===== src/rtl/alu_sequencer_pkg.sv =====
// Shared types and constants for the ALU issue sequencer: ALU op codes, opcodes,
// FSM states and the decoded-control bundle.
package alu_sequencer_pkg;

  localparam int DATA_BUS_WIDTH = 16;

  localparam logic [2:0] ALU_OP_NOP = 3'd0;
  localparam logic [2:0] ALU_OP_ADD = 3'd1;
  localparam logic [2:0] ALU_OP_SUB = 3'd2;

  localparam logic [3:0] OPC_ADD  = 4'd0;
  localparam logic [3:0] OPC_SUB  = 4'd1;
  localparam logic [3:0] OPC_CMP  = 4'd2;
  localparam logic [3:0] OPC_ADDI = 4'd3;
  localparam logic [3:0] OPC_MOV  = 4'd4;

  typedef enum logic [1:0] {
    ST_IDLE = 2'd0,
    ST_READ = 2'd1,
    ST_EXEC = 2'd2,
    ST_WB   = 2'd3
  } state_e;

  // Source of the second ALU operand.
  typedef enum logic [1:0] {
    B_SEL_RF   = 2'd0,
    B_SEL_IMM  = 2'd1,
    B_SEL_ZERO = 2'd2
  } b_sel_e;

  typedef struct packed {
    logic [2:0] alu_op;
    logic       writes_rd;
    b_sel_e     b_sel;
    logic       illegal;
  } dec_t;

endpackage


===== src/rtl/alu_sequencer_if.sv =====
// Bus bundle between the sequencer and its environment: instruction handshake,
// register-file read/write ports and the ALU operand/result port.
interface alu_sequencer_if
  import alu_sequencer_pkg::*;
#(
  parameter int REG_ADDR_W = 4,
  parameter int INSTR_W    = 16
);

  logic                      instr_valid;
  logic                      instr_ready;
  logic [INSTR_W-1:0]        instr;

  logic [REG_ADDR_W-1:0]     rf_ra_addr;
  logic [REG_ADDR_W-1:0]     rf_rb_addr;
  logic [DATA_BUS_WIDTH-1:0] rf_ra_data;
  logic [DATA_BUS_WIDTH-1:0] rf_rb_data;
  logic                      rf_we;
  logic [REG_ADDR_W-1:0]     rf_wa;
  logic [DATA_BUS_WIDTH-1:0] rf_wd;

  logic [DATA_BUS_WIDTH-1:0] Alu_A;
  logic [DATA_BUS_WIDTH-1:0] Alu_B;
  logic [2:0]                Alu_Op;
  logic [DATA_BUS_WIDTH-1:0] Alu_Result;
  logic                      Alu_Z;

  modport master (
    input  instr_valid, instr, rf_ra_data, rf_rb_data, Alu_Result, Alu_Z,
    output instr_ready, rf_ra_addr, rf_rb_addr, rf_we, rf_wa, rf_wd,
           Alu_A, Alu_B, Alu_Op
  );

  modport slave (
    output instr_valid, instr, rf_ra_data, rf_rb_data, Alu_Result, Alu_Z,
    input  instr_ready, rf_ra_addr, rf_rb_addr, rf_we, rf_wa, rf_wd,
           Alu_A, Alu_B, Alu_Op
  );

endinterface


===== src/rtl/alu_sequencer_decode.sv =====
// Combinational opcode decoder. Define ALU_SEQ_CMP_EN to make opcode 2 (CMP) a
// flag-only SUB; otherwise it decodes as illegal.
module alu_seq_decode
  import alu_sequencer_pkg::*;
(
  input  logic [3:0] opc_i,
  output dec_t       dec_o
);

  always_comb begin
    // NOTE: every output gets a default first so no path through the case infers a latch.
    dec_o = '{alu_op: ALU_OP_NOP, writes_rd: 1'b0, b_sel: B_SEL_RF, illegal: 1'b1};
    case (opc_i)
      OPC_ADD:  dec_o = '{alu_op: ALU_OP_ADD, writes_rd: 1'b1, b_sel: B_SEL_RF,   illegal: 1'b0};
      OPC_SUB:  dec_o = '{alu_op: ALU_OP_SUB, writes_rd: 1'b1, b_sel: B_SEL_RF,   illegal: 1'b0};
`ifdef ALU_SEQ_CMP_EN
      OPC_CMP:  dec_o = '{alu_op: ALU_OP_SUB, writes_rd: 1'b0, b_sel: B_SEL_RF,   illegal: 1'b0};
`endif
      OPC_ADDI: dec_o = '{alu_op: ALU_OP_ADD, writes_rd: 1'b1, b_sel: B_SEL_IMM,  illegal: 1'b0};
      OPC_MOV:  dec_o = '{alu_op: ALU_OP_ADD, writes_rd: 1'b1, b_sel: B_SEL_ZERO, illegal: 1'b0};
      default:  ;
    endcase
  end

endmodule


===== src/rtl/alu_sequencer.sv =====
// Non-pipelined ALU issue sequencer: IDLE->READ->EXEC->WB, one instruction per
// four cycles. Optional CMP support is enabled by defining ALU_SEQ_CMP_EN.
module alu_sequencer
  import alu_sequencer_pkg::*;
#(
  parameter int REG_ADDR_W = 4,
  parameter int INSTR_W    = 16
)(
  input  logic             clk,
  input  logic             reset,
  alu_sequencer_if.master  bus,
  output logic             z_flag,
  output logic             done,
  output logic             illegal
);

  state_e                    state_q, state_d;
  logic [3:0]                opc_q, opc_d;
  logic [REG_ADDR_W-1:0]     rd_q, rd_d;
  logic [REG_ADDR_W-1:0]     ra_addr_q, ra_addr_d;
  logic [REG_ADDR_W-1:0]     rb_addr_q, rb_addr_d;
  logic [DATA_BUS_WIDTH-1:0] op_a_q, op_a_d;
  logic [DATA_BUS_WIDTH-1:0] op_b_q, op_b_d;
  logic [DATA_BUS_WIDTH-1:0] res_q, res_d;
  logic                      z_cap_q, z_cap_d;
  logic                      z_flag_q, z_flag_d;

  logic                      accept;
  dec_t                      dec;

  logic [3:0]                instr_opc;
  logic [REG_ADDR_W-1:0]     instr_rd, instr_rs, instr_rt;

  assign instr_opc = bus.instr[INSTR_W-1 -: 4];
  assign instr_rd  = bus.instr[3*REG_ADDR_W-1 -: REG_ADDR_W];
  assign instr_rs  = bus.instr[2*REG_ADDR_W-1 -: REG_ADDR_W];
  assign instr_rt  = bus.instr[REG_ADDR_W-1:0];

  assign accept = (state_q == ST_IDLE) && bus.instr_valid;

  alu_seq_decode u_decode (
    .opc_i (opc_q),
    .dec_o (dec)
  );

  always_comb begin
    state_d   = state_q;
    opc_d     = opc_q;
    rd_d      = rd_q;
    ra_addr_d = ra_addr_q;
    rb_addr_d = rb_addr_q;
    op_a_d    = op_a_q;
    op_b_d    = op_b_q;
    res_d     = res_q;
    z_cap_d   = z_cap_q;
    z_flag_d  = z_flag_q;

    unique case (state_q)
      ST_IDLE: begin
        if (bus.instr_valid) begin
          opc_d     = instr_opc;
          rd_d      = instr_rd;
          ra_addr_d = instr_rs;
          rb_addr_d = instr_rt;
          state_d   = ST_READ;
        end
      end
      ST_READ: begin
        op_a_d = bus.rf_ra_data;
        unique case (dec.b_sel)
          B_SEL_IMM:  op_b_d = {{(DATA_BUS_WIDTH-REG_ADDR_W){1'b0}}, rb_addr_q};
          B_SEL_ZERO: op_b_d = '0;
          default:    op_b_d = bus.rf_rb_data;
        endcase
        state_d = ST_EXEC;
      end
      ST_EXEC: begin
        res_d   = bus.Alu_Result;
        z_cap_d = bus.Alu_Z;
        state_d = ST_WB;
      end
      ST_WB: begin
        // Z comes straight from the ALU; it is never rederived from the result.
        if (!dec.illegal) z_flag_d = z_cap_q;
        state_d = ST_IDLE;
      end
      default: state_d = ST_IDLE;
    endcase
  end

  always_ff @(posedge clk) begin
    if (reset) begin
      // NOTE: datapath registers are reset as well because they are visible on the bus.
      state_q   <= ST_IDLE;
      opc_q     <= '0;
      rd_q      <= '0;
      ra_addr_q <= '0;
      rb_addr_q <= '0;
      op_a_q    <= '0;
      op_b_q    <= '0;
      res_q     <= '0;
      z_cap_q   <= 1'b0;
      z_flag_q  <= 1'b0;
    end else begin
      // NOTE: non-blocking assignments so every register samples pre-edge values.
      state_q   <= state_d;
      opc_q     <= opc_d;
      rd_q      <= rd_d;
      ra_addr_q <= ra_addr_d;
      rb_addr_q <= rb_addr_d;
      op_a_q    <= op_a_d;
      op_b_q    <= op_b_d;
      res_q     <= res_d;
      z_cap_q   <= z_cap_d;
      z_flag_q  <= z_flag_d;
    end
  end

  // Register file reads are synchronous, so the address goes out in the accept cycle.
  assign bus.rf_ra_addr  = accept ? instr_rs : ra_addr_q;
  assign bus.rf_rb_addr  = accept ? instr_rt : rb_addr_q;

  assign bus.instr_ready = (state_q == ST_IDLE);
  assign bus.Alu_A       = op_a_q;
  assign bus.Alu_B       = op_b_q;
  assign bus.Alu_Op      = (state_q == ST_EXEC) ? dec.alu_op : ALU_OP_NOP;

  // Retire strobes are masked by reset so an abandoned instruction never commits.
  assign bus.rf_we = (state_q == ST_WB) && dec.writes_rd && !reset;
  assign bus.rf_wa = rd_q;
  assign bus.rf_wd = res_q;
  assign done      = (state_q == ST_WB) && !reset;
  assign illegal   = (state_q == ST_WB) && dec.illegal && !reset;
  assign z_flag    = z_flag_q;

endmodule

===== src/flat_wrapper.sv =====
// flat-port wrapper written by rule: the top's interface ports become plain ports
module alu_sequencer_flat import alu_sequencer_pkg::*;
#(
  parameter int REG_ADDR_W = 4,
  parameter int INSTR_W    = 16
)
  (clk, reset, z_flag, done, illegal, bus_instr_valid, bus_instr, bus_rf_ra_data, bus_rf_rb_data, bus_Alu_Result, bus_Alu_Z, bus_instr_ready, bus_rf_ra_addr, bus_rf_rb_addr, bus_rf_we, bus_rf_wa, bus_rf_wd, bus_Alu_A, bus_Alu_B, bus_Alu_Op);
  alu_sequencer_if #(.REG_ADDR_W(REG_ADDR_W), .INSTR_W(INSTR_W)) bus_i ();
  input  logic clk;
  input  logic reset;
  output logic z_flag;
  output logic done;
  output logic illegal;
  input wire logic [$bits(bus_i.instr_valid)-1:0] bus_instr_valid;
  input wire logic [$bits(bus_i.instr)-1:0] bus_instr;
  input wire logic [$bits(bus_i.rf_ra_data)-1:0] bus_rf_ra_data;
  input wire logic [$bits(bus_i.rf_rb_data)-1:0] bus_rf_rb_data;
  input wire logic [$bits(bus_i.Alu_Result)-1:0] bus_Alu_Result;
  input wire logic [$bits(bus_i.Alu_Z)-1:0] bus_Alu_Z;
  output wire logic [$bits(bus_i.instr_ready)-1:0] bus_instr_ready;
  output wire logic [$bits(bus_i.rf_ra_addr)-1:0] bus_rf_ra_addr;
  output wire logic [$bits(bus_i.rf_rb_addr)-1:0] bus_rf_rb_addr;
  output wire logic [$bits(bus_i.rf_we)-1:0] bus_rf_we;
  output wire logic [$bits(bus_i.rf_wa)-1:0] bus_rf_wa;
  output wire logic [$bits(bus_i.rf_wd)-1:0] bus_rf_wd;
  output wire logic [$bits(bus_i.Alu_A)-1:0] bus_Alu_A;
  output wire logic [$bits(bus_i.Alu_B)-1:0] bus_Alu_B;
  output wire logic [$bits(bus_i.Alu_Op)-1:0] bus_Alu_Op;
  assign bus_i.instr_valid = bus_instr_valid;
  assign bus_i.instr = bus_instr;
  assign bus_i.rf_ra_data = bus_rf_ra_data;
  assign bus_i.rf_rb_data = bus_rf_rb_data;
  assign bus_i.Alu_Result = bus_Alu_Result;
  assign bus_i.Alu_Z = bus_Alu_Z;
  assign bus_instr_ready = bus_i.instr_ready;
  assign bus_rf_ra_addr = bus_i.rf_ra_addr;
  assign bus_rf_rb_addr = bus_i.rf_rb_addr;
  assign bus_rf_we = bus_i.rf_we;
  assign bus_rf_wa = bus_i.rf_wa;
  assign bus_rf_wd = bus_i.rf_wd;
  assign bus_Alu_A = bus_i.Alu_A;
  assign bus_Alu_B = bus_i.Alu_B;
  assign bus_Alu_Op = bus_i.Alu_Op;
  alu_sequencer #(.REG_ADDR_W(REG_ADDR_W), .INSTR_W(INSTR_W)) u_core (.clk(clk), .reset(reset), .bus(bus_i), .z_flag(z_flag), .done(done), .illegal(illegal));
endmodule

===== config.mk =====
export PLATFORM = asap7
export DESIGN_NAME = alu_sequencer_flat
export DESIGN_NICKNAME = d
export VERILOG_FILES = /design/src/rtl/alu_sequencer_pkg.sv /design/src/rtl/alu_sequencer_if.sv /design/src/rtl/alu_sequencer_decode.sv /design/src/rtl/alu_sequencer.sv /design/src/flat_wrapper.sv
export SDC_FILE = /design/constraint.sdc
export NUM_CORES = 1
export LEC_CHECK = 0
export BUFFER_PORTS_ARGS = -buffer_cell BUFx2_ASAP7_75t_R
export CAP_MARGIN = 10
export CORE_ASPECT_RATIO = 1.1
export CORE_MARGIN = 2
export CORE_UTILIZATION = 50
export CORNER = BC
export CTS_CLUSTER_SIZE = 24
export DETAILED_ROUTE_END_ITERATION = 7
export PLACE_DENSITY_LB_ADDON = 0.08
export SKIP_LAST_GASP = 1
export SYNTH_ARGS = -nofsm -noshare
export SYNTH_HDL_FRONTEND = slang
export SYNTH_HIERARCHICAL = 1
export SYNTH_MINIMUM_KEEP_SIZE = 0
export SYNTH_SLANG_ARGS = --single-unit
export TNS_END_PERCENT = 20

===== constraint.sdc =====
# times in ps, capacitances in fF
create_clock -name clk -period 290 [get_ports clk]
set_input_delay 87 -clock clk [delete_from_list [all_inputs] [get_ports clk]]
set_output_delay 87 -clock clk [all_outputs]
set_load 3 [all_outputs]

* After elaboration in Yosys (flattened, before gate mapping)
Cells that the tools add are included.
Operators by class: equal/unequal tests 9, reductions and logical operators 11, shift-type cells 0, multiply operators 0, order comparisons 0, add/subtract/negate cells 0, bitwise logic cells 1, div/mod/pow operators 0, multiplexer cells 7
Operator list (count):
- 16-bit case mux with 2 select lines | 1
- 6-bit case mux with 4 select lines | 1
- 4-bit 2-to-1 mux | 2
- 2-bit case mux with 4 select lines | 1
- 2-bit == test (second input constant) | 3
- 1-bit logical AND | 6
- 2-bit by 1-bit == test with 1-bit output (second input constant) | 2
- 4-bit by 1-bit == test with 1-bit output (second input constant) | 1
- 4-bit by 2-bit == test with 1-bit output (second input constant) | 1
- 4-bit by 3-bit == test with 1-bit output (second input constant) | 1
- 4-bit zero test | 1
- 2-bit 2-to-1 mux | 2
- 2-bit AND reduction | 2
- 2-bit zero test | 1
- 2-bit != test (second input constant) | 1
- 1-bit zero test | 1
- 1-bit inverter | 1
Word-level totals: register bits 68, output and inout port bits 68, ROM bits 0, memories 0, word-level logic and storage cells 38, RAM bits 0, input bits 68, latch bits 0

* Depth between registers and ports, before layout
Gate-level depths: netlist of run 1.
depth in word-level cells 4, depth in mapped cells 8

* Cells and area by module
The synthesis of run 1 kept the hierarchy.
Modules (own cells, without submodules):
- alu_sequencer | area an instance 43.507 um2, instances 1, cells each 316
- alu_seq_decode | area an instance 1.283 um2, instances 1, cells each 15

* Worst setup path after synthesis of run 1
No wires, ideal clock.
kind input -> output, start input port reset, end output port bus_rf_we, cell stages on the path 4, setup slack 47.5 ps, arrival 155.5 ps, path buffers 1, cells stage by stage INVx1 BUFx2 AND3x4 AND2x2
Between the ends: cells in the longest elaborated chain, start to end 2
Ends and longest elaborated chain:
- start, declared | RTL line flat_wrapper.sv:10 | input logic reset;
- 1-bit zero test | RTL line alu_sequencer.sv:129 | assign bus.rf_we = (state_q == ST_WB) && dec.writes_rd && !reset;
- 1-bit logical AND | RTL line alu_sequencer.sv:129
- end, declared | RTL line flat_wrapper.sv:23 | output wire logic [$bits(bus_i.rf_we)-1:0] bus_rf_we;
Every way passes these cells.

* Final worst setup path of run 1
start register u_core.state_q[0], end output port bus_rf_rb_addr[1]
Between the ends: cells in the longest elaborated chain, start to end 3
Ends and longest elaborated chain:
- start, declared | RTL line alu_sequencer.sv:17 | state_e state_q, state_d;
- start signal, assigned | RTL line alu_sequencer.sv:106 | state_q <= state_d;
- 2-bit zero test | RTL line alu_sequencer.sv:39 | assign accept = (state_q == ST_IDLE) && bus.instr_valid;
- 1-bit logical AND | RTL line alu_sequencer.sv:39
- 4-bit 2-to-1 mux | RTL line alu_sequencer.sv:121 | assign bus.rf_rb_addr = accept ? instr_rt : rb_addr_q;
- end, declared | RTL line flat_wrapper.sv:22 | output wire logic [$bits(bus_i.rf_rb_addr)-1:0] bus_rf_rb_addr;
Every way passes these cells.

==> results.tsv, run 1 <==
metric	value	unit
share of cells above drive strength 1	0.5620	
Clk Latency, worst-skew pair	46	ps
Placer Congestion	0.5371	
WL per Instance	1.952	um
Syn Area/Cell	0.1353	um2
main combinational cell family by area after synthesis	simple AND/OR/NAND/NOR gates	
CP Max Fanout	13	
CTS tree	done	
Clock transition at path regs	25	ps
Final Critical Period	281.4	ps
post-synth top area share	0.4427	
syn nets	399	
highest routed layer	M5	
post-route insts no fill	540	
Worst EP arrival	194	ps
clock power share	0.338	
WHS Path Cells	1	
sequential power share	0.424	
Hold Vio Cnt, Final	0	
R2R Path End	u_core/bus.Alu_B[8]	
Fin Hold WS	41.12	ps
wl on M2	377	um
register area share after synthesis	0.4427	
setup TNS	0	ps
HP Class	flip-flop to flip-flop	
M4 wire len	149	um
maxcap violations	0	
initial DRC count	99	
Cell Area, Synth	44.79	um2
total CTS buffers	9	
Synth area leaders	DFFHQNx1 44%, OA211x2 12%, OR3x1 6.6%	
area grow syn2layout	27.93	%
Starting Density	0.5141	
Tot Pwr	0.9664	mW
placed cells	517	
die area	181.4	um2
switching share of power	0.2727	
M3 Wirelength	436	um
I/O Pins	136	
Antenna Violating Nets Remaining	0	
core area	87.13	um2
Finish-stage setup viols	0	
leakage power	37.26	nW
PD cells	16870	nW/um2
status	finished, final reports clean	
Vias	3320	
XOR/XNOR Fraction of Synth Area	0.003906	
ant diodes	0	
f_max	3554	MHz
area leader, netlist	DFFHQNx1	
TritonRoute pass-1 iters	4	
post-synthesis adder-cell area fraction	0	
Synth Instances	331	
Global Route Usage Sum	0.06931	
critical path data required time	203	ps
largest stage delay on the critical path	62	ps
RSZ-0062 raised after global routing	yes	
worst reg2reg setup slack	77	ps
power share of the combinational group	0.238	
critical path's slowest cell	DFFHQNx2	
simple-gate area share of the yosys netlist	0.2223	
drt total wl	1054	um
CTS Buffer Depth	2	
Final Skew	4.003	ps
Switch Pwr	0.2635	mW
maximum number of pins on one net before global-route repair	65	
Syn. warnings	34	
Cell variety after synth	31	
CP Launch Type	flip-flop	
Congestion Overflow GR	0	
row count	36	
Final Cell Area	57.30	um2
vias in the first global route	3189	
CTS root buffer	BUFx2	
vias per inst	6.148	
Chip Height	13.93	um
global-route wire length before repair	1622	um
Worst-Margin Slew	151.9	ps
Synth Register Bits	68	
maximum VDD drop	5206	uV
die width	13.02	um
DRC violations left	0	
port buffer count	134	
DP Area	54.30	um2
# H-tree levels	3	
Worst Hold Path EP	u_core/bus.Alu_B[0]	
Crit Path Class	flip-flop to primary output	
Worst Reg2Reg Path Length in Cells	8	
detailed placement HPWL	788.7	um
reg2reg start	u_core/opc_q[2]	
Clock Sinks	68	
Relative slew margins	0.5254	
Final period util	0.9702	
Nets	531	
Hold Crit Start	u_core/bus.Alu_B[0]	
CP endpoint kind	primary output	
Compound-Gate Fraction of Synth Area	0.2002	
internal power	0.7028	mW
critical-path cell list	NAND3x2 -> BUFx6f -> NAND2x1 -> OA21x2 -> BUFx2	
Max Slew Vio Count	0	
cell usage in the layout (no fill, tap or decap), drive strengths merged:
cell and instances:
TIELO 1, OR3 34, AO21 1, NOR2 2, AOI21 1, AOI211 4
AND4 1, INV 67, BUF 161, AND3 7, AO22 12, NAND3 1
XNOR2 1, OR2 2, NAND2 24, OA21 9, DFFHQN 68, AND2 25
OA211 47
cell usage after synthesis:
cell type,count
BUFx2,12
OR2x6,1
AOI21x1,1
AND4x2,1
AOI211x1,4
BUFx4f,1
NAND2x1,23
INVx5,1
XNOR2x1,1
AO22x1,6
BUFx3,4
AO22x2,6
OR3x1,34
BUFx12f,2
NAND2x2,1
AO21x1,1
DFFHQNx1,68
NOR2x1,2
NAND3x2,1
OA21x2,9
AND3x2,1
AND2x2,7
INVx1,62
OA211x2,47
TIELOx1,1
INVx2,2
AND3x1,5
AND2x4,18
AND3x4,1
BUFx6f,7
OR2x2,1
sequential cells by signal (all words and copies together), names as in the netlist:
register / flops
u_core/bus.Alu_B: 16
u_core/state_q: 2
u_core/opc_q: 4
u_core/bus.rf_wa: 4
u_core/z_cap_q: 1
u_core/bus.Alu_A: 16
u_core/z_flag: 1
u_core/ra_addr_q: 4
u_core/bus.rf_wd: 16
u_core/rb_addr_q: 4
stage by stage:
stage            util  worst slack, ps
6_report       0.6576            8.641
5_1_grt        0.6576          -0.1332
4_1_cts        0.6523          -0.5025
3_5_place_dp   0.6232            16.90
3_3_place_gp   0.6232            17.18
2_1_floorplan       -            47.50
area by class of cell:
| cell class | instances | area [um2] |
|---|---|---|
| clock inverter | 2 | 0.1750 |
| clock buffer | 14 | 2.114 |
| multi-input combinational | 171 | 19.10 |
| inverter | 65 | 2.960 |
| timing repair buffer | 147 | 10.96 |
| tap | 72 | 2.100 |
| fill | 520 | 29.83 |
| sequential | 68 | 19.84 |
| tie | 1 | 0.04374 |
timing repair:
item                                    CTS  global route
hold endpoints to repair                  0             0
resized for setup                         1             2
pin swaps                                 1             1
setup buffers                             2             5
hold buffers                              0             0
endpoints found under the setup margin    9            11
critical path, delay by kind of cell (launching register included):
kind	cells	cell delay [ps]
buffers and inverters	2	38
DFF	1	62
and+or+nand+nor	2	31
AOI/OAI and AO/OA	1	15
power by group through the flow:
stage | Clock (mW) | Combinational, mW | Sequential [mW]
CTS | 0.331 | 0.229 | 0.410
floorplan | 0 | 0.176 | 0.420
detailed placement | 0 | 0.226 | 0.423
global placement | 0 | 0.224 | 0.423
global route | 0.342 | 0.241 | 0.411
finish | 0.327 | 0.230 | 0.410
metal layers:
layer  up-vias  global-route usage
M3         216              0.1183
M7           -                   0
M2        1670              0.1397
M6           0                   0
M5           0             0.03966
M4          89             0.04809
M1        1345                   -
worst max-delay path by stage:
stage | start | endpoint | slack, ps | cells past startpoint
floorplan | reset | bus_rf_we | 48 | 4
global placement | bus_instr_valid | bus_rf_rb_addr[3] | 17 | 4
detailed placement | bus_instr_valid | bus_rf_rb_addr[1] | 17 | 5
CTS | u_core/state_q[0] | bus_rf_rb_addr[1] | -0.5 | 5
global route | u_core/state_q[0] | bus_rf_rb_addr[1] | -0.1 | 5
finish | u_core/state_q[0] | bus_rf_rb_addr[1] | 9 | 5
cells by family (layout without fill, tap and decap cells):
family	count (synthesis)	in the layout
flip-flops	68	68
XOR/XNOR	1	1
AO/OA/AOI/OAI	74	74
buffers and inverters	91	228
other	1	1
AND/OR/NAND/NOR	96	96
No activity file was read; power rests on OpenSTA's default activity.
==> inputs of run 2 (changes only) <==
Settings changed: ABC_AREA set to 1.
==> run 2 against run 1 <==
Final cell count rose by 8.9%. Total power fell by 2.0%. Setup slack got worse by 1.2 ps. Largest power group unchanged. Register-to-register slack improved by 11 ps.
==> results.tsv, run 2 <==
metric	value	unit	change
detailed placement HPWL	838.5	um	+6.3%
Syn Area/Cell	0.1313	um2	-3.0%
Placer Congestion	0.5436		+1.2%
Max Slew Vio Count	0		unchanged
Final period util	0.9745		+0.004295
most frequent cells in the layout	144 x BUFx2, 75 x INVx1, 74 x OAI21x1, 66 x DFFHQNx1, 64 x AOI21x1		
Worst-Margin Slew	146.7	ps	-5.203 ps
Worst EP arrival	196	ps	about the same
PD cells	15450	nW/um2	-8.4%
hold-fix buffers at CTS	0		unchanged
die width	13.49	um	+3.5%
CTS root buffer	BUFx2		
Synth Register Bits	68		unchanged
Clock Sinks	68		unchanged
drt total wl	1043	um	-1.0%
share of cells above drive strength 1	0.3496		-0.2124
global-route wire length before repair	1663	um	+2.5%
Antenna Violating Nets Remaining	0		unchanged
Cell variety after synth	25		-19%
vias in the first global route	3390		+6.3%
CP Launch Type	flip-flop		
vias per inst	5.840		-5.0%
Clk Latency, worst-skew pair	46	ps	about the same
WL per Instance	1.774	um	-9.1%
maximum VDD drop	4414	uV	-15%
Crit Path Class	flip-flop to primary output		
Fin Hold WS	36.54	ps	-4.583 ps
most frequent cells after synthesis	76 x INVx1, 74 x OAI21x1, 68 x DFFHQNx1		
DP Area	59.33	um2	+9.3%
switching share of power	0.3128		+0.04006
power share of the combinational group	0.259		+0.021
row count	38		+5.6%
critical path data required time	203	ps	about the same
area grow syn2layout	23.89	%	
Congestion Overflow GR	0		unchanged
Final Cell Area	61.32	um2	+7.0%
Switch Pwr	0.2963	mW	+12%
Nets	575		+8.3%
Finish-stage setup viols	0		unchanged
sequential power share	0.435		+0.011
Synth area leaders	DFFHQNx1 40%, OAI21x1 17%, AOI21x1 15%		
die area	194.7	um2	+7.3%
clock power share	0.306		-0.032
CP endpoint kind	primary output		
initial DRC count	80		-19%
Relative slew margins	0.5417		+0.01626
Cell Area, Synth	49.50	um2	+11%
leakage power	33.36	nW	-10%
Hold Vio Cnt, Final	0		unchanged
I/O Pins	136		unchanged
Syn. warnings	34		unchanged
RSZ-0062 raised after global routing	yes		
ant diodes	0		unchanged
M4 wire len	115	um	-23%
core area	96.40	um2	+11%
Chip Height	14.44	um	+3.7%
M3 Wirelength	424	um	-2.8%
f_max	3539	MHz	-0.44%
Synth Instances	377		+14%
CTS Buffer Depth	2		unchanged
internal power	0.6510	mW	-7.4%
Final Critical Period	282.6	ps	+1.245 ps
Starting Density	0.5135		-0.0006003
Final Skew	3.165	ps	-0.8380 ps
main flop type after synthesis	DFFHQNx1		
port buffer count	134		unchanged
syn nets	445		+12%
register area share after synthesis	0.4006		-0.04212
total CTS buffers	9		unchanged
Post-synth ARST share	0		unchanged
post-synth top area share	0.4006		-0.04212
maxcap violations	0		unchanged
HP Class	flip-flop to flip-flop		
PostCTS Resize Cnt	0		-1
Vias	3434		+3.4%
CTS tree	done		
most common cell after layout, fill and taps aside	BUFx2		
TritonRoute pass-1 iters	2		-2
status	finished, final reports clean		
Global Route Usage Sum	0.06663		-0.002677
most frequent cell after synthesis	INVx1		
# H-tree levels	3		unchanged
wl on M2	411	um	+9.0%
Post-CTS Setup Bufs	0		-2
maximum number of pins on one net before global-route repair	59		-9.2%
CP Max Fanout	7		-6
Clock transition at path regs	25	ps	about the same
DRC violations left	0		unchanged
area leader, netlist	DFFHQNx1		
run 2: changes by cell type after synthesis, sizes merged, moves of 14 or more:
cell / change
OAI21: +74
AOI21: +63
OA211: -46
OR3: -34
AND2: -22
NOR2: +22
INV: +14
run 2: cell type report:
| class | instances | area [um2] |
|---|---|---|
| Clock buffer | 15 | 1.895 |
| Fill cell | 575 | 35.08 |
| Clock inverter | 1 | 0.07290 |
| Timing Repair Buffer | 141 | 10.50 |
| Tie cell | 1 | 0.04374 |
| Multi-Input combinational cell | 207 | 23.14 |
| Sequential cell | 68 | 19.86 |
| Inverter | 79 | 3.601 |
| Tap cell | 76 | 2.216 |
run 2: routing by layer:
metal  track usage  up-vias  part of all wire
M7               0        -                 0
M3          0.1138      187              0.41
M4         0.03915       90              0.11
M6               0        0                 0
M2          0.1377     1719              0.39
M1               -     1438                 -
M5         0.04166        0             0.088
run 2: worst max-delay path: stages (launching register included):
cell and delay [ps]:
DFFHQNx2 57, BUFx3 27, NOR2x1 23, AND3x1 23, BUFx2 17
run 2: worst paths after layout:
kind	start	to	slack [ps]	cells after the start
setup / recovery	u_core/state_q[0]	illegal	7	4
hold / removal	u_core/bus.Alu_A[13]	u_core/bus.Alu_A[13]	37	1
setup reg to reg	u_core/state_q[0]	u_core/bus.rf_wd[7]	88	4
hold reg to reg	u_core/bus.Alu_A[13]	u_core/bus.Alu_A[13]	37	1
run 2: cell families after synthesis:
logic type,after synthesis,share of synthesized area
compound gates,139,0.3275
buf+inv,101,0.1311
flops,68,0.4006
other cells,1,0.0008837
simple gates,68,0.1399
run 2: power by group through the flow:
| stage | sequential (mW) | combinational [mW] | clock, mW |
|---|---|---|---|
| 2_1_floorplan | 0.423 | 0.188 | 0 |
| 3_3_place_gp | 0.425 | 0.246 | 0 |
| 6_report | 0.412 | 0.246 | 0.290 |
| 5_1_grt | 0.414 | 0.259 | 0.306 |
| 3_5_place_dp | 0.426 | 0.248 | 0 |
| 4_1_cts | 0.412 | 0.249 | 0.294 |
run 2: per-stage QoR:
| step | power, mW | TNS (ps) | std cells | setup slack, ps | util |
|---|---|---|---|---|---|
| 5_1_grt | 0.9792 | -1.988 | 588 | -1.312 | 0.6361 |
| 4_1_cts | 0.9544 | 0 | 588 | 2.985 | 0.6358 |
| 3_5_place_dp | 0.6739 | 0 | 572 | 16.46 | 0.6154 |
| 3_3_place_gp | 0.6712 | 0 | 572 | 17.55 | 0.6154 |
| 2_1_floorplan | 0.6114 | 0 | 377 | 41.66 | - |
| 6_report | 0.9473 | 0 | 588 | 7.396 | 0.6361 |
